The PDK used here is ASAP7 with modified .lib files: the timing, capacitance and power values were changed, while the .lef, .gds and wire RC files are unchanged. All results below are for the modified .lib, and differ from what the original PDK gives.

===== config.mk =====
export PLATFORM = asap7
export DESIGN_NAME = huffman_stream_packer
export DESIGN_NICKNAME = d
export VERILOG_FILES = /design/src/rtl/huffman_stream_packer.sv
export SDC_FILE = /design/constraint.sdc
export NUM_CORES = 1
export LEC_CHECK = 0
export ABC_AREA = 1
export BUFFER_PORTS_ARGS = -buffer_cell BUFx4_ASAP7_75t_R
export CORE_ASPECT_RATIO = 1.1
export CORE_MARGIN = 3
export CORE_UTILIZATION = 40
export CORNER = TC
export CTS_CLUSTER_SIZE = 14
export DETAILED_ROUTE_END_ITERATION = 6
export PLACE_DENSITY = 0.59
export SETUP_SLACK_MARGIN = 50.0
export SYNTH_ARGS = -nofsm -noshare
export SYNTH_HDL_FRONTEND = slang
export SYNTH_SLANG_ARGS = --single-unit
export TC_NLDM_LIB_FILES = /design/modified/asap7sc7p5t_AO_RVT_TT_nldm_211120.lib /design/modified/asap7sc7p5t_INVBUF_RVT_TT_nldm_220122.lib /design/modified/asap7sc7p5t_OA_RVT_TT_nldm_211120.lib /design/modified/asap7sc7p5t_SIMPLE_RVT_TT_nldm_211120.lib /design/modified/asap7sc7p5t_SEQ_RVT_TT_nldm_220123.lib

===== constraint.sdc =====
# times in ps, capacitances in fF
create_clock -name clock -period 410 [get_ports clock]
set_input_delay 61.5 -clock clock [delete_from_list [all_inputs] [get_ports clock]]
set_output_delay 61.5 -clock clock [all_outputs]
set_load 1 [all_outputs]

===== src/rtl/huffman_stream_packer.sv =====
// Avalon-MM Huffman encoder: symbol -> LUT codeword, packed MSB-first into OUT_W-bit words.
// Two-stage pipeline (sample, LUT read) then accumulator append; flush stalls the bus until drained.
module huffman_stream_packer #(
  parameter int SYM_W   = 6,
  parameter int MAX_LEN = 8,
  parameter int LEN_W   = 4,
  parameter int OUT_W   = 32
) (
  input  logic             clock,
  input  logic             resetn,
  input  logic             chipselect,
  input  logic [1:0]       address,
  input  logic             write,
  input  logic             read,
  input  logic [31:0]      writedata,
  output logic [31:0]      readdata,
  output logic             waitrequest,
  output logic [OUT_W-1:0] encoded_out,
  output logic             enable_out
);

  localparam int DEPTH  = 2 ** SYM_W;
  localparam int FILL_W = $clog2(OUT_W);
  localparam int W2     = OUT_W + MAX_LEN;
  localparam int SH_W   = $clog2(W2 + 1);
  localparam int LUT_FW = SYM_W + MAX_LEN + LEN_W;

  logic [MAX_LEN-1:0] lut_code [DEPTH];
  logic [LEN_W-1:0]   lut_len  [DEPTH];

  logic               flush_pending;
  logic               wr_acc, rd_acc;
  logic               s0_valid, s1_valid;
  logic [SYM_W-1:0]   s0_sym;
  logic [MAX_LEN-1:0] s1_code;
  logic [LEN_W-1:0]   s1_len;
  logic [LEN_W-1:0]   raw_len, clamp_len;
  logic [OUT_W-1:0]   acc;
  logic [FILL_W-1:0]  fill;
  logic [15:0]        word_count;
  logic [MAX_LEN-1:0] code_m;
  logic [SH_W-1:0]    total, sh;
  logic [W2-1:0]      merged;
  logic [31:0]        status;
  logic               unused_wdata;

  assign waitrequest  = flush_pending;
  assign wr_acc       = chipselect & write & ~waitrequest;
  assign rd_acc       = chipselect & read & ~waitrequest;
  assign unused_wdata = ^writedata[31:LUT_FW];

  // LUT is deliberately outside reset so software tables survive a block reset.
  always_ff @(posedge clock) begin
    if (wr_acc && address == 2'd0) begin
      lut_code[writedata[SYM_W-1:0]] <= writedata[SYM_W +: MAX_LEN];
      lut_len[writedata[SYM_W-1:0]]  <= writedata[SYM_W+MAX_LEN +: LEN_W];
    end
  end

  assign raw_len   = lut_len[s0_sym];
  assign clamp_len = (raw_len > LEN_W'(MAX_LEN)) ? LEN_W'(MAX_LEN) : raw_len;

  always_ff @(posedge clock) begin
    if (!resetn) begin
      s0_valid <= 1'b0;
      s1_valid <= 1'b0;
    end else begin
      s0_valid <= wr_acc && (address == 2'd1);
      s0_sym   <= writedata[SYM_W-1:0];
      s1_valid <= s0_valid;
      s1_code  <= lut_code[s0_sym];
      s1_len   <= clamp_len;
    end
  end

  // Code is placed just below the fill bits of an OUT_W+MAX_LEN window; overflow lands in the low MAX_LEN bits.
  always_comb begin
    code_m = s1_code & ~({MAX_LEN{1'b1}} << s1_len);
    total  = SH_W'(fill) + SH_W'(s1_len);
    sh     = SH_W'(W2) - total;
    merged = {acc, {MAX_LEN{1'b0}}} | (W2'(code_m) << sh);
    status = {word_count, 8'(fill), 6'b0, flush_pending, s1_valid};
  end

  always_ff @(posedge clock) begin
    if (!resetn) begin
      acc           <= '0;
      fill          <= '0;
      encoded_out   <= '0;
      enable_out    <= 1'b0;
      flush_pending <= 1'b0;
      word_count    <= '0;
      readdata      <= '0;
    end else begin
      enable_out <= 1'b0;
      if (s1_valid) begin
        if (total >= SH_W'(OUT_W)) begin
          encoded_out <= merged[W2-1 -: OUT_W];
          enable_out  <= 1'b1;
          acc         <= OUT_W'(merged[MAX_LEN-1:0]) << (OUT_W - MAX_LEN);
          fill        <= FILL_W'(total - SH_W'(OUT_W));
          word_count  <= word_count + 16'd1;
        end else begin
          acc  <= merged[W2-1 -: OUT_W];
          fill <= FILL_W'(total);
        end
      end else if (flush_pending) begin
        // Bits below fill are always zero, so acc is already the padded word.
        if (fill != '0) begin
          encoded_out <= acc;
          enable_out  <= 1'b1;
          word_count  <= word_count + 16'd1;
        end
        acc           <= '0;
        fill          <= '0;
        flush_pending <= 1'b0;
      end
      if (wr_acc && address == 2'd2 && writedata[0]) flush_pending <= 1'b1;
      if (rd_acc) readdata <= (address == 2'd3) ? status : 32'd0;
    end
  end

endmodule


===== asap7_excerpts/config.mk =====
# Excerpt of asap7/config.mk
# A value set with ?= is a default, which the design's own settings replace.
export DONT_USE_CELLS          = *x1p*_ASAP7* *xp*_ASAP7*
export DONT_USE_CELLS          += SDF* ICG*
export MIN_ROUTING_LAYER       ?= M2
export MIN_CLK_ROUTING_LAYER   ?= M4
export MAX_ROUTING_LAYER       ?= M7

===== asap7_excerpts/tech.lef =====
# Excerpt of asap7/lef/asap7_tech_1x_201209.lef
LAYER M2
  TYPE ROUTING ;
  DIRECTION HORIZONTAL ;
  WIDTH 0.018 ;
  PITCH 0.045 0.036 ;
END M2
LAYER M3
  TYPE ROUTING ;
  DIRECTION VERTICAL ;
  PITCH 0.036 ;
  WIDTH 0.018 ;
END M3
LAYER M4
  TYPE ROUTING ;
  DIRECTION HORIZONTAL ;
  PITCH 0.048 ;
  WIDTH 0.024 ;
END M4
LAYER M5
  TYPE ROUTING ;
  DIRECTION VERTICAL ;
  PITCH 0.048 ;
  WIDTH 0.024 ;
END M5
LAYER M6
  TYPE ROUTING ;
  DIRECTION HORIZONTAL ;
  PITCH 0.064 ;
  WIDTH 0.032 ;
END M6
LAYER M7
  TYPE ROUTING ;
  DIRECTION VERTICAL ;
  PITCH 0.064 ;
  WIDTH 0.032 ;
  TYPE ROUTING ;
  DIRECTION VERTICAL ;
END M7
# Excerpt of asap7/lef/asap7sc7p5t_28_R_1x_220121a.lef
SITE asap7sc7p5t
  CLASS CORE ;
  SIZE 0.054 BY 0.270 ;
END asap7sc7p5t

===== asap7_excerpts/setRC.tcl =====
# Excerpt of asap7/setRC.tcl
# kohm/um and fF/um, for estimates until the routed wires are extracted.
set_layer_rc -layer M2 -resistance 4.62311E-02 -capacitance 1.84542E-01
set_layer_rc -layer M3 -resistance 3.63251E-02 -capacitance 1.53955E-01
set_layer_rc -layer M4 -resistance 2.03083E-02 -capacitance 1.89434E-01
set_layer_rc -layer M5 -resistance 1.93005E-02 -capacitance 1.71593E-01
set_layer_rc -layer M6 -resistance 1.18619E-02 -capacitance 1.76146E-01
set_layer_rc -layer M7 -resistance 1.25311E-02 -capacitance 1.47030E-01
set_wire_rc -signal -resistance 3.23151E-02 -capacitance 1.73323E-01
set_wire_rc -clock -resistance 5.13971E-02 -capacitance 1.44549E-01

===== asap7_excerpts/modified/cells.lib =====
/* modified .lib (not the original values) */
/* An excerpt, not the whole library; the values are the modified ones that the flow read. It holds,
   for a selection of cell families, the type with the most instances after synthesis (run 1). It
   also covers part of the worst setup path after synthesis (run 1). Some of that path's arcs have
   their delay table, with only the index points near the path's slews and loads. Of an arc's
   conditions, only those that set its delay on the path are kept. Further tables are examples, with
   their first few index points only. Units and nominal conditions, the same in each file, are given
   once. Everything else is left out. */
/* /design/modified/asap7sc7p5t_AO_RVT_TT_nldm_211120.lib (modified) */
library (asap7sc7p5t_AO_RVT_TT_nldm_211120) {
  delay_model : table_lookup;
  capacitive_load_unit (1,ff);
  leakage_power_unit : "1pW";
  time_unit : "1ps";
  voltage_unit : "1V";
  input_threshold_pct_fall : 50;
  input_threshold_pct_rise : 50;
  nom_voltage : 0.7;
  output_threshold_pct_fall : 50;
  output_threshold_pct_rise : 50;
  slew_lower_threshold_pct_fall : 10;
  slew_lower_threshold_pct_rise : 10;
  slew_upper_threshold_pct_fall : 90;
  slew_upper_threshold_pct_rise : 90;
  lu_table_template (delay_template_7x7_x1) {
    variable_1 : input_net_transition;
    variable_2 : total_output_net_capacitance;
  }
  power_lut_template (power_template_7x7_x1) {
    variable_1 : input_transition_time;
    variable_2 : total_output_net_capacitance;
  }
  cell (AO21x1_ASAP7_75t_R) {
    area : 0.08748;
    leakage_power () {
      value : 128.613;
    }
    pin (Y) {
      direction : output;
      function : "(A1 * A2) + (B)";
      internal_power () {
        related_pin : "B";
        when : "(!A1 * !A2)";
        rise_power (power_template_7x7_x1) {
          index_1 ("5, 10, 20");
          index_2 ("0.72, 1.44");
          values ( \
            "0.11219, 0.11669", \
            "0.107572, 0.111818", \
            "0.103048, 0.106626" \
          );
        }
      }
    }
    pin (A1) {
      direction : input;
      capacitance : 0.561585;
    }
    pin (A2) {
      direction : input;
      capacitance : 0.57572;
    }
    pin (B) {
      direction : input;
      capacitance : 0.576444;
    }
  }
  cell (AOI21x1_ASAP7_75t_R) {
    area : 0.11664;
    pin (Y) {
      direction : output;
      function : "(!A1 * !B) + (!A2 * !B)";
      timing () {
        related_pin : "A1";
        timing_sense : negative_unate;
        timing_type : combinational;
        cell_fall (delay_template_7x7_x1) {
          index_1 ("5, 10, 20");
          index_2 ("1.44, 2.88, 5.76");
          values ( \
            "8.71085, 12.2807, 19.3585", \
            "10.0442, 13.6374, 20.7118", \
            "12.7936, 16.5297, 23.5345" \
          );
        }
      }
    }
    pin (A1) {
      direction : input;
      capacitance : 1.12365;
    }
    pin (A2) {
      direction : input;
      capacitance : 0.972922;
    }
    pin (B) {
      direction : input;
      capacitance : 1.14571;
    }
  }
}
/* /design/modified/asap7sc7p5t_INVBUF_RVT_TT_nldm_220122.lib (modified) */
library (asap7sc7p5t_INVBUF_RVT_TT_nldm_211120) {
  lu_table_template (delay_template_7x7_x1) {
    variable_1 : input_net_transition;
    variable_2 : total_output_net_capacitance;
  }
  cell (BUFx2_ASAP7_75t_R) {
    area : 0.0729;
    leakage_power () {
      value : 148.704;
    }
    pin (Y) {
      direction : output;
      function : "A";
      timing () {
        related_pin : "A";
        timing_sense : positive_unate;
        timing_type : combinational;
        cell_fall (delay_template_7x7_x1) {
          index_1 ("5, 10, 20");
          index_2 ("1.44, 2.88, 5.76");
          values ( \
            "16.8068, 19.5811, 24.3703", \
            "18.3404, 21.1345, 25.9242", \
            "21.6892, 24.4054, 29.1341" \
          );
        }
      }
    }
    pin (A) {
      direction : input;
      capacitance : 0.390024;
    }
  }
  cell (INVx1_ASAP7_75t_R) {
    area : 0.04374;
    leakage_power () {
      value : 64.4601;
    }
    pin (Y) {
      direction : output;
      function : "!A";
    }
    pin (A) {
      direction : input;
      capacitance : 0.477345;
    }
  }
  cell (INVx4_ASAP7_75t_R) {
    area : 0.08748;
    pin (Y) {
      direction : output;
      function : "!A";
      timing () {
        related_pin : "A";
        timing_sense : negative_unate;
        timing_type : combinational;
        cell_rise (delay_template_7x7_x1) {
          index_1 ("10, 20");
          index_2 ("2.88, 5.76, 11.52");
          values ( \
            "7.3669, 9.94629, 15.0028", \
            "9.80461, 13.1556, 18.447" \
          );
        }
      }
    }
    pin (A) {
      direction : input;
      capacitance : 1.79907;
    }
  }
}
/* /design/modified/asap7sc7p5t_OA_RVT_TT_nldm_211120.lib (modified) */
library (asap7sc7p5t_OA_RVT_TT_nldm_211120) {
  lu_table_template (delay_template_7x7_x1) {
    variable_1 : input_net_transition;
    variable_2 : total_output_net_capacitance;
  }
  power_lut_template (power_template_7x7_x1) {
    variable_1 : input_transition_time;
    variable_2 : total_output_net_capacitance;
  }
  cell (OA21x2_ASAP7_75t_R) {
    area : 0.10206;
    leakage_power () {
      value : 272.068;
    }
    pin (Y) {
      direction : output;
      function : "(A1 * B) + (A2 * B)";
      internal_power () {
        related_pin : "B";
        when : "(!A1 * A2)";
        rise_power (power_template_7x7_x1) {
          index_1 ("5, 10");
          index_2 ("1.44, 2.88, 5.76");
          values ( \
            "0.169916, 0.178127, 0.186458", \
            "0.166293, 0.174257, 0.182801" \
          );
        }
      }
    }
    pin (A1) {
      direction : input;
      capacitance : 0.443747;
    }
    pin (A2) {
      direction : input;
      capacitance : 0.467913;
    }
    pin (B) {
      direction : input;
      capacitance : 0.458123;
    }
  }
  cell (OAI21x1_ASAP7_75t_R) {
    area : 0.11664;
    pin (Y) {
      direction : output;
      function : "(!A1 * !A2) + (!B)";
      timing () {
        related_pin : "B";
        timing_sense : negative_unate;
        timing_type : combinational;
        when : "(!A1 * A2)";
        cell_fall (delay_template_7x7_x1) {
          index_1 ("5, 10, 20");
          index_2 ("2.88, 5.76");
          values ( \
            "12.5317, 19.6213", \
            "13.8475, 21.0046", \
            "16.6608, 23.7064" \
          );
        }
      }
    }
    pin (A1) {
      direction : input;
      capacitance : 0.88992;
    }
    pin (A2) {
      direction : input;
      capacitance : 0.761998;
    }
    pin (B) {
      direction : input;
      capacitance : 1.00055;
    }
  }
}
/* /design/modified/asap7sc7p5t_SIMPLE_RVT_TT_nldm_211120.lib (modified) */
library (asap7sc7p5t_SIMPLE_RVT_TT_nldm_211120) {
  lu_table_template (delay_template_7x7_x1) {
    variable_1 : input_net_transition;
    variable_2 : total_output_net_capacitance;
  }
  cell (AND2x2_ASAP7_75t_R) {
    area : 0.08748;
    leakage_power () {
      value : 254.636;
    }
    pin (Y) {
      direction : output;
      function : "(A * B)";
    }
    pin (A) {
      direction : input;
      capacitance : 0.468826;
    }
    pin (B) {
      direction : input;
      capacitance : 0.510532;
    }
  }
  cell (AND2x4_ASAP7_75t_R) {
    area : 0.1458;
    pin (Y) {
      direction : output;
      function : "(A * B)";
      timing () {
        related_pin : "A";
        timing_sense : positive_unate;
        timing_type : combinational;
        cell_fall (delay_template_7x7_x1) {
          index_1 ("10, 20, 40");
          index_2 ("2.88, 5.76");
          values ( \
            "19.7762, 22.679", \
            "23.2644, 26.1836", \
            "29.5589, 32.4759" \
          );
        }
      }
    }
    pin (A) {
      direction : input;
      capacitance : 0.992135;
    }
    pin (B) {
      direction : input;
      capacitance : 0.956824;
    }
  }
  cell (FAx1_ASAP7_75t_R) {
    area : 0.20412;
    leakage_power () {
      value : 290.699;
    }
    pin (CON) {
      direction : output;
      function : "(!A * !B) + (!A * !CI) + (!B * !CI)";
    }
    pin (SN) {
      direction : output;
      function : "(A * B * !CI) + (A * !B * CI) + (!A * B * CI) + (!A * !B * !CI)";
      timing () {
        related_pin : "A";
        timing_sense : non_unate;
        timing_type : combinational;
        cell_fall (delay_template_7x7_x1) {
          index_1 ("20, 40, 80");
          index_2 ("0.72, 1.44, 2.88");
          values ( \
            "26.9636, 35.7392, 53.0602", \
            "30.1387, 39.0632, 56.4775", \
            "35.587, 44.998, 62.9688" \
          );
        }
      }
    }
    pin (A) {
      direction : input;
      capacitance : 1.31541;
    }
    pin (B) {
      direction : input;
      capacitance : 1.43763;
    }
    pin (CI) {
      direction : input;
      capacitance : 1.07601;
    }
  }
  cell (NAND2x1_ASAP7_75t_R) {
    area : 0.08748;
    leakage_power () {
      value : 78.4625;
    }
    pin (Y) {
      direction : output;
      function : "(!A) + (!B)";
      timing () {
        related_pin : "A";
        timing_sense : negative_unate;
        timing_type : combinational;
        cell_rise (delay_template_7x7_x1) {
          index_1 ("5, 10");
          index_2 ("0.72, 1.44");
          values ( \
            "12.6601, 16.2764", \
            "14.7528, 18.4879" \
          );
        }
      }
    }
    pin (A) {
      direction : input;
      capacitance : 0.950576;
    }
    pin (B) {
      direction : input;
      capacitance : 0.950718;
    }
  }
  cell (NOR2x1_ASAP7_75t_R) {
    area : 0.08748;
    leakage_power () {
      value : 97.6547;
    }
    pin (Y) {
      direction : output;
      function : "(!A * !B)";
      timing () {
        related_pin : "A";
        timing_sense : negative_unate;
        timing_type : combinational;
        cell_fall (delay_template_7x7_x1) {
          index_1 ("10, 20, 40");
          index_2 ("1.44, 2.88");
          values ( \
            "13.4673, 18.4236", \
            "17.0839, 22.1491", \
            "22.8695, 29.1876" \
          );
        }
      }
    }
    pin (A) {
      direction : input;
      capacitance : 0.981333;
    }
    pin (B) {
      direction : input;
      capacitance : 0.996836;
    }
  }
  cell (OR3x1_ASAP7_75t_R) {
    area : 0.08748;
    leakage_power () {
      value : 100.762;
    }
    pin (Y) {
      direction : output;
      function : "(A) + (B) + (C)";
      timing () {
        related_pin : "A";
        timing_sense : positive_unate;
        timing_type : combinational;
        cell_rise (delay_template_7x7_x1) {
          index_1 ("5, 10, 20");
          index_2 ("0.72, 1.44, 2.88");
          values ( \
            "9.44634, 11.6191, 15.7483", \
            "10.6361, 12.8048, 16.9405", \
            "12.6773, 14.8513, 18.9915" \
          );
        }
      }
    }
    pin (A) {
      direction : input;
      capacitance : 0.449547;
    }
    pin (B) {
      direction : input;
      capacitance : 0.420327;
    }
    pin (C) {
      direction : input;
      capacitance : 0.420544;
    }
  }
  cell (TIELOx1_ASAP7_75t_R) {
    area : 0.04374;
    leakage_power () {
      value : 1.30792;
    }
    pin (L) {
      direction : output;
      function : "0";
    }
  }
  cell (XOR2x2_ASAP7_75t_R) {
    area : 0.16038;
    leakage_power () {
      value : 368.514;
    }
    pin (Y) {
      direction : output;
      function : "(A * !B) + (!A * B)";
      timing () {
        related_pin : "A";
        timing_sense : negative_unate;
        timing_type : combinational;
        when : "B";
        cell_rise (delay_template_7x7_x1) {
          index_1 ("20, 40");
          index_2 ("1.44, 2.88");
          values ( \
            "27.0495, 29.7974", \
            "30.8319, 33.6073" \
          );
        }
      }
    }
    pin (A) {
      direction : input;
      capacitance : 0.644586;
    }
    pin (B) {
      direction : input;
      capacitance : 0.680422;
    }
  }
}
/* /design/modified/asap7sc7p5t_SEQ_RVT_TT_nldm_220123.lib (modified) */
library (asap7sc7p5t_SEQ_RVT_TT_nldm_220123) {
  lu_table_template (delay_template_7x7) {
    variable_1 : input_net_transition;
    variable_2 : total_output_net_capacitance;
  }
  power_lut_template (passive_power_template_7x1) {
    variable_1 : input_transition_time;
  }
  cell (DFFHQNx1_ASAP7_75t_R) {
    area : 0.2916;
    leakage_power () {
      value : 176.897;
    }
    pin (QN) {
      direction : output;
      function : "IQN";
      timing () {
        related_pin : "CLK";
        timing_sense : non_unate;
        timing_type : rising_edge;
        cell_fall (delay_template_7x7) {
          index_1 ("5, 10, 20");
          index_2 ("0.72, 1.44");
          values ( \
            "51.298, 57.2109", \
            "53.2629, 59.1741", \
            "56.9596, 62.8725" \
          );
        }
      }
    }
    pin (CLK) {
      direction : input;
      capacitance : 0.446252;
      internal_power () {
        when : "(!D * !QN)";
        fall_power (passive_power_template_7x1) {
          index_1 ("5, 10");
          values ( \
            "0.636959, 0.63315" \
          );
        }
      }
    }
    pin (D) {
      direction : input;
      capacitance : 0.525293;
    }
    ff (IQN,IQNN) {
      clocked_on : "CLK";
      next_state : "!D";
    }
  }
}

Results with the modified .lib:
# Word-level counts from Yosys, hierarchy flattened
# Memories as Yosys holds them, arrays and structs flattened. A register that Yosys moved wholly into a read port is not among the register bits.
# Cells that the tools add are included.
[totals]
register_bits = 131
mem_bits_rw = 768
mem_count = 2
input_bits = 39
out_inout_bits = 66
[memory_table]
columns = ["memory", "words", "word_bits", "read_ports", "rd_ports_with_merged_regs", "write_ports", "line", "source"]
rows = [
  ["lut_code", 64, 8, 1, 1, 1, "28", "logic [MAX_LEN-1:0] lut_code [DEPTH];"],
  ["lut_len", 64, 4, 1, 1, 1, "29", "logic [LEN_W-1:0] lut_len [DEPTH];"],
]
[op_classes]
n_bitwise = 8
shift = 2
addsub = 4
n_reduce_logical = 9
eq_ne = 5
muxes = 24
n_lt_le_gt_ge = 2
[ops]
columns = ["cell", "count"]
rows = [
  ["2-to-1 mux 32 bit", 8],
  ["2-to-1 mux 16 bit", 4],
  ["bitwise OR 40 bit", 1],
  ["left shift 8 x 6 -> 40 bit", 1],
  ["adder 16 x 1 -> 16 bit (second input constant)", 1],
  ["2-to-1 mux 5 bit", 3],
  ["bitwise AND 8 bit", 1],
  ["2-to-1 mux 1 bit", 8],
  ["inverter 8 bit", 1],
  ["left shift 8 x 4 -> 8 bit (first input constant)", 1],
  ["adder 5 x 4 -> 6 bit", 1],
  [">= comparator 6 bit (second input constant)", 1],
  ["2-to-1 mux 6 bit", 1],
  ["subtractor 6 bit (first input constant)", 1],
  ["nonzero test 5 bit", 1],
  ["subtractor 5 x 1 -> 5 bit (second input constant)", 1],
  ["bitwise AND 1 bit", 4],
  ["== test 2 bit (second input constant)", 2],
  ["> comparator 4 bit (second input constant)", 1],
  ["logical AND 1 bit", 4],
  ["!= test 2 x 1 -> 1 bit (second input constant)", 2],
  ["nonzero test 2 bit", 2],
  ["AND reduction 3 bit", 1],
  ["== test 2 x 1 -> 1 bit (second input constant)", 1],
  ["2 further kinds", 2],
]

# Longest topological paths before layout
# Gate-level depths: netlist (run 1).
[depth]
word_depth = 7
mapped_depth = 13
mapped_depth_nobuf = 12

# Least setup slack after synthesis (run 1)
# No wires, ideal clock.
[synth_timing]
kind = "register to register"
from = "register s1_len[1]"
to = "register acc[19]"
path_stages_with_launch = 14
setup_slack_ps = 57.5
t_arrival_ps = 328.1
path_cell_list = "DFFHQNx1 > BUFx2 > INVx1 > FAx1 > INVx1 > NOR2x1 > AND2x4 > INVx4 > OAI21x1 > XOR2x2 > BUFx6f > AND2x4 > AOI21x1 > AOI211x1"
[synth_via]
elab_chain_cells = 7
word_cells_on_any_way = 10
[synth_rtl]
columns = ["item", "line", "source"]
rows = [
  ["start, declared", "36", "logic [LEN_W-1:0] s1_len;"],
  ["start signal, assigned", "72", "s1_len <= clamp_len;"],
  ["branches (longest 5 deep; another with adder 5 x 4 -> 6 bit)", "--", ""],
  ["2-to-1 mux 32 bit *", "97", "if (total >= SH_W'(OUT_W)) begin"],
  ["2-to-1 mux 32 bit *", "96", "if (s1_valid) begin"],
  ["end signal, assigned", "100", "acc <= OUT_W'(merged[MAX_LEN-1:0]) << (OUT_W - MAX_LEN);"],
  ["end signal, assigned", "104", "acc <= merged[W2-1 -: OUT_W];"],
  ["end, declared", "38", "logic [OUT_W-1:0] acc;"],
]
# Mark *: on every way between the ends.
# A chain may end at the register's enable or synchronous reset.

# Worst setup path after layout (run 1)
[layout_timing]
from = "register flush_pending, in the netlist waitrequest"
to = "memory lut_code[10][0]"
[layout_via]
elab_chain_cells = 5
[layout_rtl]
columns = ["item", "line", "source"]
rows = [
  ["start, declared", "31", "logic flush_pending;"],
  ["start signal, assigned", "91", "flush_pending <= 1'b0;"],
  ["start signal, assigned", "116", "flush_pending <= 1'b0;"],
  ["start signal, assigned", "118", "if (wr_acc && address == 2'd2 && writedata[0]) flush_pending <= 1'b1;"],
  ["inverter 1 bit", "48", "assign wr_acc = chipselect & write & ~waitrequest;"],
  ["bitwise AND 1 bit", "48", ""],
  ["logical AND 1 bit", "54", "if (wr_acc && address == 2'd0) begin"],
  ["2-to-1 mux 1 bit", "54", ""],
  ["2-to-1 mux 1 bit (implied by the code)", "55", "lut_code[writedata[SYM_W-1:0]] <= writedata[SYM_W +: MAX_LEN];"],
  ["end, declared", "28", ""],
]
# Every way passes these cells.

# Cells and area after synthesis (run 1), for the excerpt's cell types
[synth_cell_usage]
columns = ["cell_type", "count", "total_area_um2"]
rows = [
  ["DFFHQNx1", 904, 263.606],
  ["AO21x1", 900, 78.732],
  ["OA21x2", 677, 69.095],
  ["NAND2x1", 635, 55.550],
  ["BUFx2", 430, 31.347],
  ["NOR2x1", 304, 26.594],
  ["INVx1", 230, 10.060],
  ["AOI21x1", 191, 22.278],
  ["OR3x1", 181, 15.834],
  ["OAI21x1", 177, 20.645],
  ["AND2x2", 76, 6.648],
  ["XOR2x2", 15, 2.406],
  ["AND2x4", 3, 0.437],
  ["FAx1", 1, 0.204],
  ["INVx4", 1, 0.087],
  ["TIELOx1", 1, 0.044],
  ["types not in the excerpt (25)", 255, 30.443],
  ["total", 4981, 634.011],
]

# Slew, load and delay along the worst setup path after synthesis (run 1)
# No wires, ideal clock.
[synth_path_start]
kind = "register to register"
launch_clk_at_ps = 0.0
[synth_path_arcs]
columns = ["cell_type", "arc", "edge_in_out", "in_slew_ps", "fanout", "load_cap_fF", "arc_delay_ps"]
rows = [
  ["DFFHQNx1", "CLK -> QN", "rise -> fall", 0.0, 1, 0.39, 46.6],
  ["BUFx2", "A -> Y", "fall -> fall", 18.0, 6, 5.15, 27.5],
  ["INVx1", "A -> Y", "fall -> rise", 19.8, 3, 3.15, 19.5],
  ["FAx1", "A -> SN", "rise -> fall", 27.6, 4, 1.85, 42.0],
  ["INVx1", "A -> Y", "fall -> rise", 29.8, 4, 2.44, 19.9],
  ["NOR2x1", "A -> Y", "rise -> fall", 24.8, 2, 1.65, 19.2],
  ["AND2x4", "A -> Y", "fall -> fall", 20.5, 6, 5.76, 26.3],
  ["INVx4", "A -> Y", "fall -> rise", 13.7, 4, 3.04, 8.4],
  ["OAI21x1", "B -> Y", "rise -> fall", 9.3, 6, 5.07, 19.1],
  ["XOR2x2", "A -> Y", "fall -> rise", 31.4, 4, 2.60, 31.4],
  ["BUFx6f", "A -> Y", "rise -> rise", 13.1, 10, 6.78, 18.8],
  ["AND2x4", "A -> Y", "rise -> rise", 13.0, 6, 6.52, 23.9],
  ["AOI21x1", "A1 -> Y", "rise -> fall", 18.3, 2, 1.75, 13.1],
  ["AOI211x1", "B -> Y", "fall -> rise", 15.7, 1, 0.53, 12.4],
]
[synth_capture]
t_arrival_ps = 328.1
required_time_ps = 385.6
setup_slack_ps = 57.5

Results with the modified .lib:
==> results of run 1 <==
==> path summary, 6_finish.rpt <==
| kind | start | endpoint | slack (ps) |
|---|---|---|---|
| worst min-delay path | writedata[6] | lut_code[52][0]$_DFFE_PP_ | 14 |
| worst max register to register | waitrequest$_SDFFE_PN0P_ | lut_code[10][0]$_DFFE_PP_ | 56 |
| worst min register to register | s0_valid$_SDFF_PN0_ | s1_valid$_SDFF_PN0_ | 51 |
| worst max-delay path | waitrequest$_SDFFE_PN0P_ | lut_code[10][0]$_DFFE_PP_ | 56 |
==> power breakdown <==
| group | leakage [uW] | total, uW | switching (uW) | internal, uW |
|---|---|---|---|---|
| logic | 0.500 | 1230 | 658 | 572 |
| registers | 0.150 | 3120 | 51.4 | 3060 |
| clock network | 0.0427 | 2660 | 908 | 1750 |
==> registers in the layout, summed over array words and instances (netlist names), 4 cells and up, named ones only <==
signal,flops
readdata,23
s1_code,8
fill,5
acc,32
lut_code,512
lut_len,256
word_count,16
s1_len,4
s0_sym,6
encoded_out,32
==> cells by family after synthesis <==
| family | Yosys count |
|---|---|
| compound gates | 2038 |
| xor+xnor | 20 |
| fa+ha+maj | 1 |
| buf+inv | 730 |
| flops | 904 |
| other cells | 1 |
| simple gates | 1287 |
==> cell type report <==
class | instances | area [sq um]
tie | 9 | 0.394
multi-input combinational | 3347 | 322
inverter | 232 | 10.4
timing repair buffer | 274 | 28.3
sequential | 904 | 264
tap | 383 | 11.2
fill | 7596 | 903
clock buffer | 94 | 24.4
clock inverter | 6 | 1.92
==> worst max-delay path: cells and delay by family, from the launching register on <==
| kind | cells | cell delay, ps |
|---|---|---|
| simple gates | 4 | 137 |
| buf+inv | 3 | 89 |
| flops | 1 | 66 |
| compound gates | 1 | 20 |
==> layout by cell type, fill, tap and decap left out, types with 9 or more instances in the layout <==
master / synthesis / routed
AO21x1: 900 / 900
DFFHQNx1: 904 / 899
OA21x2: 677 / 677
NAND2x1: 635 / 635
NOR2x1: 304 / 304
INVx1: 230 / 220
AOI21x1: 191 / 191
OAI21x1: 177 / 177
OR3x1: 181 / 173
BUFx3: 51 / 130
BUFx4: 4 / 81
AND2x2: 76 / 76
BUFx16f: 0 / 67
OAI22x1: 57 / 57
BUFx6f: 8 / 56
AND3x1: 42 / 42
BUFx2: 430 / 25
AND4x1: 19 / 19
AOI211x1: 18 / 18
XOR2x2: 15 / 15
OR2x2: 10 / 10
TIELOx1: 1 / 9
BUFx8: 0 / 9
==> stage by stage <==
stage	TNS [ps]	instances
after floorplan	0	4989
after global placement	0	5124
after detailed placement	-2.84	5124
after CTS	0	5236
after global routing	0	5249
final	0	5249
==> layer usage <==
metal / share of wire / vias up / GRT usage
M1: - / 16400 / -
M6: 0 / 2 / 0
M3: 0.49 / 1843 / 0.173
M4: 0.079 / 194 / 0.0201
M2: 0.41 / 24300 / 0.202
M5: 0.022 / 2 / 0.0162
M7: 0.000065 / - / 0
==> timing repair <==
action / 4_1_cts / 5_1_grt
setup endpoints to repair: 64 / 91
endpoints found under the hold margin: 16 / 0
gates cloned: 1 / 0
pin swaps: 2 / 5
resized for setup: 1 / 12
setup buffers: 2 / 13
hold buffers: 9 / 0
==> summary.md, run 1 <==
| Metric | Value |
|---|---|
| Fin crit share | 0.864 |
| Worst path most repeated cell | OR3x1 |
| Initial Utilization | 0.405 |
| Sequential share of the synthesized area | 0.416 |
| Worst hold path depth | 2 |
| Finished Cell Area | 663 sq um |
| Yosys warns | 1 |
| Final min period | about 350 ps |
| Layout area overhead | 4.52% |
| Slowest cell on crit path | DFFHQNx1 |
| Reg2reg path depth | 8 |
| CP Launch Type | flip-flop |
| Post-synthesis adder-cell area fraction | 0.000322 |
| Total gr overflow | 0 |
| # rows | 153 |
| Worst-Margin Slew | 199 ps |
| DRT antenna net count | 0 |
| M4 WL | 1.22 mm |
| Combinational family with the most area after synthesis | compound AO/OA/AOI/OAI gates |
| Post-synthesis compound-gate area fraction | 0.323 |
| Simple-gate area share of the yosys netlist | 0.179 |
| Power, Total | 7010 uW |
| Mapped Cells | 4,981 |
| Avg WL per Cell | approximately 3 microns |
| Max-cap violations | 0 |
| Avg Cell Area, Syn | ~0.13 sq um |
| DRC violations left | 0 |
| Aggregate global-route resource usage | 0.0852 |
| Req. time, crit path | 481 ps |
| Pwr/cell area | 10,600 mW/mm^2 |
| Final worst slack | between 50 and 60 ps |
| Critical Path Sink Type | flip-flop |
| First-pass GRT wire length | 22.6 mm |
| Core Util, Final | 0.423 |
| RSZ-0062 raised after global routing | no |
| Hold Path Class | in -> reg |
| CTS Buf Count | 74 |
| Final setup fails | 0 |
| Kind of critical path | reg -> reg |
| CTS root buf | BUFx8 |
| Number of global-route vias before repair | 37.0k |
| Area contributors post-synth | DFFHQNx1 42%, AO21x1 12%, OA21x2 11% |
| Clock skew | around 9.2 ps |
| Area share of the largest cell type after synthesis | 0.416 |
| Crit path DAT | 425 ps |
| CTS max path bufs | 3 |
| Final HPWL DP | 9.72 mm |
| Share of layout cells above drive strength 1 | 0.245 |
| Placed cell areas | 634 sq um |
| Routability cong. | 0.591 |
| Count leader, synth | DFFHQNx1 |
| Die area | 0.00210 sq mm |
| Via density | 8.13 |
| Final Hold Viols | 0 |
| # diodes | 0 |
| CP max FO | 35 |
| Wl on M2 | 6.37 mm |
| Crit path cell chain | AND3x1 > INVx1 > OR3x1 > BUFx3 > OR3x1 > BUFx6f > NAND2x1 > OA21x2 |
| DR pass1 iterations | 6 |
| CORE AREA | around 0.0016 sq mm |
| Hold WS | between 10 and 15 ps |
| Drt total wl | 15.4 mm |
| Worst skew pair latency | 92 ps |
| FMAX | 2.82 GHz |
| Slowest stage delay, CP | around 66 ps |
| Largest net degree at the start of global routing | 68 |
| VDD IR-drop max | between 6 and 7 mV |
| Die Y | 47.8 microns |
| Synth Flop Type | DFFHQNx1 |
| Synth area leader | DFFHQNx1 |
| WL M3 | 7.47 mm |
| CTS sink cnt | 904 |
| Static leakage | 0.692 uW |
| Synth Cell Area | 634 sq um |
| Port Buffers | 81 |
| Place WS | -1.42 ps |
| # IOs | 105 |
| H-tree levels | 3 |
| Seq cells post-synth | 904 |
| Slew HR | 0.378 |
| Xor/xnor share of the synthesized area | 0.00513 |
| Initial DRC count | 743 |
| Nets@finish | just under 5k |
| Most frequent cells after synthesis | 904 x DFFHQNx1, 900 x AO21x1, 677 x OA21x2 |
| Fin. max-slew vios | 0 |
| Share of synthesized flip-flops with an asynchronous set or reset | 0 |
| Total number of vias | between 40k and 50k |
| Status | finished, final reports clean |
| Die Wd | 44.0 microns |
| Clk slew on worst S/H paths | between 10 and 15 ps |
| Netlist cell types | a little over 40 |
| CTS tree | done |
Power figures use the tool's default switching activity.
==> run 2: changes to the inputs <==
Settings changed: REMOVE_ABC_BUFFERS from default to 1.
Results with the modified .lib:
==> summary.md, run 2 (same netlist as run 1, synthesis figures left out) <==
| Metric | Value |
|---|---|
| Status | finished, final reports clean |
| CP max FO | 68 (+94%) |
| Fin. max-slew vios | 0 (unchanged) |
| CTS root buf | BUFx8 |
| Final Hold Viols | 0 (unchanged) |
| First-pass GRT wire length | 22.7 mm (+0.44%) |
| DR pass1 iterations | 4 (-2) |
| FMAX | 2.76 GHz (-2.4%) |
| # rows | 153 (unchanged) |
| Slowest cell on crit path | DFFHQNx3 |
| Hold Path Class | in -> reg |
| Slew HR | 0.336 (-0.0423) |
| Worst skew pair latency | 91 ps (about the same) |
| Aggregate global-route resource usage | 0.0851 (about the same) |
| Final HPWL DP | 9.61 mm (-1.1%) |
| Number of global-route vias before repair | 37.6k (+1.8%) |
| VDD IR-drop max | 6.13 mV (+0.66%) |
| Via density | 8.20 (+0.83%) |
| Port Buffers | 81 (unchanged) |
| CTS max path bufs | 3 (unchanged) |
| Routability cong. | 0.570 (-3.7%) |
| Crit path cell chain | BUFx6f > AO21x1 > AO21x1 > AOI21x1 > OR3x1 > AND3x1 > OAI21x1 > AOI21x1 |
| Crit path DAT | 433 ps (+8 ps) |
| # IOs | 105 (unchanged) |
| Avg WL per Cell | 2.93 microns (-0.28%) |
| Share of layout cells above drive strength 1 | 0.246 (+0.000732) |
| Layout area overhead | 4.60% (about the same) |
| Critical Path Sink Type | flip-flop |
| Fin crit share | 0.884 (+0.0208) |
| Largest net degree at the start of global routing | 69 (+1.5%) |
| DRT antenna net count | 0 (unchanged) |
| RSZ-0062 raised after global routing | no |
| Hold WS | 16.0 ps (+1.81 ps) |
| Slowest stage delay, CP | 102 ps (+36 ps) |
| Kind of critical path | reg -> reg |
| Max-cap violations | 0 (unchanged) |
| CTS sink cnt | 904 (unchanged) |
| Most frequent cells in the layout | 900 x AO21x1, 899 x DFFHQNx1, 677 x OA21x2 |
| Nets@finish | 4,898 (+0.33%) |
| Max FFs per register | 512 (unchanged) |
| Final setup fails | 0 (unchanged) |
| Drt total wl | 15.4 mm (about the same) |
| DP Cell Count | 5,135 (+0.21%) |
| Req. time, crit path | 480 ps (about the same) |
| CORE AREA | 0.00157 sq mm (unchanged) |
| Final min period | 363 ps (+8.53 ps) |
| Cell Count, Final, Fillers Out | 5,263 (+0.27%) |
| Die Y | 47.8 microns (unchanged) |
| CTS Buf Count | 74 (unchanged) |
| Total gr overflow | 0 (unchanged) |
| Worst-Margin Slew | 212 ps (+13.5 ps) |
| Total number of vias | 43.1k (+1.1%) |
| Initial Utilization | 0.405 (unchanged) |
| Pwr/cell area | 10,500 mW/mm^2 (-0.26%) |
| # diodes | 0 (unchanged) |
| CP Launch Type | flip-flop |
| Fill count | 7,695 (+1.3%) |
| Initial DRC count | 754 (+1.5%) |
| Die area | 0.00210 sq mm (unchanged) |
| CTS tree | done |
| H-tree levels | 3 (unchanged) |
| Static leakage | 0.695 uW (+0.39%) |
| DRC violations left | 0 (unchanged) |
| Most common cell after layout, fill and taps aside | AO21x1 |
| Clk slew on worst S/H paths | 11 ps (about the same) |
| Clock skew | 9.96 ps (+0.782 ps) |
| Die Wd | 44.0 microns (unchanged) |
[run 2: worst paths after layout]
path | slack, ps | end | from | depth (start not counted)
setup / recovery | 47 | s1_code[4]$_DFFE_PP_ | s0_sym[0]$_DFFE_PP_ | 8
hold / removal | 16 | word_count[2]$_SDFFE_PN0P_ | resetn | 3
setup reg to reg | 47 | s1_code[4]$_DFFE_PP_ | s0_sym[0]$_DFFE_PP_ | 8
hold reg to reg | 54 | encoded_out[1]$_SDFFE_PN0P_ | encoded_out[1]$_SDFFE_PN0P_ | 1
[run 2: where the power goes]
group / internal [uW] / total, uW / leakage [uW] / switching (uW)
registers: 3060 / 3120 / 0.150 / 52.9
logic: 567 / 1210 / 0.502 / 647
clock network: 1760 / 2660 / 0.0429 / 906
[run 2: what timing repair did]
action | 4_1_cts | 5_1_grt
hold buffers | 9 | 0
endpoints found under the hold margin | 16 | 0
resized for setup | 1 | 4
setup buffers | 4 | 17
endpoints found under the setup margin | 54 | 56
pin swaps | 3 | 5
[run 2: metrics by stage]
step	total power, uW	util	instance area (sq um)	TNS [ps]	worst slack (ps)
after floorplan	4180	-	596	-22274	-1629
after detailed placement	4360	0.405	634	0	24.0
after CTS	6990	0.423	662	0	52.3
final	7000	0.423	663	0	47.4
after global placement	4360	0.405	634	0	28.7
after global routing	7150	0.423	663	0	48.3
[run 2: layout make-up]
type                            instances  area, sq um  area share
Tap cell                              383         11.2      0.0168
Tie cell                                9        0.394    0.000594
Multi-Input combinational cell       3346          322       0.486
Clock inverter                          5         1.63     0.00246
Timing Repair Buffer                  291         29.4      0.0443
Sequential cell                       904          264       0.398
Inverter                              232         10.4      0.0157
Clock buffer                           93         24.4      0.0368
[run 2: critical path, delay by kind of cell, from the launching register on]
family	cells	cell delay (ps)
and+or+nand+nor	2	53
buffers and inverters	1	36
AOI/OAI and AO/OA	5	100
DFF	1	102
[run 2: metal layers]
| metal | share of wire | wire length (microns) | global-route usage |
|---|---|---|---|
| M7 | 0 | 0 | 0 |
| M6 | 0 | 0 | 0 |
| M5 | 0.018 | 270 | 0.0118 |
| M4 | 0.073 | 1130 | 0.0168 |
| M3 | 0.48 | 7320 | 0.171 |
| M2 | 0.43 | 6680 | 0.212 |
==> run 3: changes to the inputs <==
Settings changed: CORE_UTILIZATION 40 to 63, PLACE_DENSITY 0.59 to 0.84.
Results with the modified .lib:
==> summary.md, run 3 (same netlist as run 1, synthesis figures left out) <==
| Metric | Value |
|---|---|
| Status | finished, final reports clean |
| CTS max path bufs | 3 (unchanged) |
| Total gr overflow | 0 (unchanged) |
| Nets@finish | 4,827 (-1.4%) |
| Die area | 0.00142 sq mm (-32%) |
| Number of global-route vias before repair | 37.5k (-0.40%) |
| CTS Buf Count | 74 (unchanged) |
| Final worst slack | 54.4 ps (+7.02 ps) |
| FMAX | 2.81 GHz (+2.0%) |
| Crit path DAT | 421 ps (-12 ps) |
| RR Endpoint | lut_code[33][2]$_DFFE_PP_ |
| Clk slew on worst S/H paths | 11 ps (about the same) |
| Fin crit share | 0.867 (-0.0171) |
| Die Y | 39.3 microns (-18%) |
| CP max FO | 56 (-18%) |
| Sw frac | 0.224 (-0.00518) |
| # diodes | 0 (unchanged) |
| DP Cell Count | 5,004 (-2.6%) |
| Req. time, crit path | 475 ps (-5 ps) |
| Most frequent cells in the layout | 900 x AO21x1, 899 x DFFHQNx1, 677 x OA21x2 |
| CP Launch Type | flip-flop |
| Hold Path Class | in -> reg |
| CP Launch Point | waitrequest$_SDFFE_PN0P_ |
| Layout area overhead | 3.18% |
| H-tree levels | 3 (unchanged) |
| VDD IR-drop max | 5.53 mV (-9.8%) |
| Port Buffers | 81 (unchanged) |
| Worst skew pair latency | 87 ps (-4 ps) |
| Initial Utilization | 0.638 (+0.233) |
| Place WS | 7.60 ps (-16.4 ps) |
| Share of total power in the clock network | 0.382 (about the same) |
| Most common cell after layout, fill and taps aside | AO21x1 |
| Max-cap violations | 0 (unchanged) |
| Core Util, Final | 0.658 (+0.234) |
| CTS tree | done |
| Cell Count, Final, Fillers Out | 5,121 (-2.7%) |
| CTS root buf | BUFx8 |
| Hold WS | 8.43 ps (-7.58 ps) |
| Aggregate global-route resource usage | 0.110 (+0.0252) |
| First-pass GRT wire length | 20.6 mm (-9.3%) |
| Share of total power in combinational logic | 0.169 (-0.005) |
| Final min period | 356 ps (-7.02 ps) |
| Int Power | 5370 uW (-0.27%) |
| Reg2reg path depth | 7 (-1) |
| Via density | 8.43 (+2.9%) |
| Fin. max-slew vios | 0 (unchanged) |
| Routability cong. | 0.597 (+4.8%) |
| Critical Path Sink Type | flip-flop |
| Final HPWL DP | 8.48 mm (-12%) |
| Max FFs per register | 512 (unchanged) |
| Clock skew | 8.53 ps (-1.43 ps) |
| Die Wd | 36.2 microns (-18%) |
| DRC violations left | 0 (unchanged) |
| Switch Pwr | 1560 uW (-3.2%) |
| CORE AREA | 994 sq um (-37%) |
| Reg2reg start | waitrequest$_SDFFE_PN0P_ |
| R2R Setup Slk | 54 ps (+7 ps) |
| Fill count | 4,849 (-37%) |
| Avg WL per Cell | 2.64 microns (-9.7%) |
| DR pass1 iterations | 4 (unchanged) |
| # rows | 122 (-20%) |
| Kind of critical path | reg -> reg |
| CTS sink cnt | 904 (unchanged) |
| Largest net degree at the start of global routing | 68 (-1.4%) |
| Slew HR | 0.363 (+0.0272) |
| Static leakage | 0.680 uW (-2.2%) |
| Reg power frac | 0.450 (+0.004) |
| RSZ-0062 raised after global routing | yes |
| Final setup fails | 0 (unchanged) |
| Initial DRC count | 866 (+15%) |
| Share of layout cells above drive strength 1 | 0.236 (-0.00977) |
| # IOs | 105 (unchanged) |
| Area occupied by registers | 264 sq um (unchanged) |
| Drt total wl | 13.5 mm (-12%) |
| Total number of vias | 43.2k (+0.10%) |
| Final Hold Viols | 0 (unchanged) |
| DRT antenna net count | 0 (unchanged) |
| Pwr/cell area | 10,600 mW/mm^2 (+0.43%) |
| Worst-Margin Slew | 204 ps (-8.71 ps) |
| Area of the multi-input gates | 322 sq um (about the same) |
| Setup crit end | lut_code[33][2]$_DFFE_PP_ |
==> run 3: changes by cell type in the layout (fill, tap and decap cells not counted), sizes merged <==
cell / change
BUF: -65
INV: +1
CKINVDC: -2
XOR2: +1
==> run 3: layer usage <==
layer | vias to the layer above | GRT usage | wire (microns)
M6 | 0 | 0.000171 | 2
M7 | - | 0 | 0
M5 | 4 | 0.0171 | 257
M4 | 216 | 0.0214 | 1700
M2 | 23800 | 0.264 | 4920
M1 | 16300 | - | -
M3 | 2887 | 0.230 | 6650
==> run 3: worst min path at each step <==
| stage | start | to | slack [ps] | depth (start not counted) |
|---|---|---|---|---|
| floorplan | encoded_out[15]$_SDFFE_PN0P_ | encoded_out[15]$_SDFFE_PN0P_ | 52 | 1 |
| global placement | encoded_out[31]$_SDFFE_PN0P_ | encoded_out[31]$_SDFFE_PN0P_ | 54 | 1 |
| detailed placement | encoded_out[8]$_SDFFE_PN0P_ | encoded_out[8]$_SDFFE_PN0P_ | 54 | 1 |
| CTS | address[1] | readdata[31]$_SDFFE_PN0P_ | 1 | 2 |
| global route | writedata[2] | s0_sym[2]$_DFFE_PP_ | 2 | 2 |
| finish | writedata[2] | s0_sym[2]$_DFFE_PP_ | 8 | 2 |
==> run 3: critical path, cell delays in order, from the launching register on <==
cell	delay, ps
DFFHQNx1	70
AND3x1	37
INVx1	18
OR3x1	23
BUFx6f	28
OR3x1	75
NAND2x1	36
OA21x2	23
==> run 3: stage by stage <==
stage / total power, uW / cell area (sq um) / setup TNS [ps]
after floorplan: 4180 / 596 / -22274
after global placement: 4320 / 627 / 0
after detailed placement: 4330 / 627 / 0
after CTS: 6910 / 654 / 0
after global routing: 7050 / 654 / 0
final: 6930 / 654 / 0
==> run 3: layout make-up <==
cell class                      instances  area share
Tie cell                                9    0.000602
Clock buffer                          100      0.0383
Multi-Input combinational cell       3347       0.493
Tap cell                              306      0.0136
Inverter                              232      0.0159
Clock inverter                          4     0.00129
Timing Repair Buffer                  219      0.0344
Sequential cell                       904       0.403
==> run 3: power groups by stage <==
stage | registers [uW] | clock network, uW | logic, uW
after floorplan | 3230 | 0 | 948
after global placement | 3180 | 0 | 1130
after detailed placement | 3180 | 0 | 1140
after CTS | 3120 | 2640 | 1150
after global routing | 3120 | 2720 | 1210
final | 3120 | 2640 | 1170
==> run 3: repair_timing <==
item                                    CTS  global route
hold buffers                              6             0
endpoints found under the setup margin   64            52
setup buffers                             2             4
cloned                                    1             0
endpoints found under the hold margin    11             0
gates resized for setup                   2             6
pin swaps                                 2             0
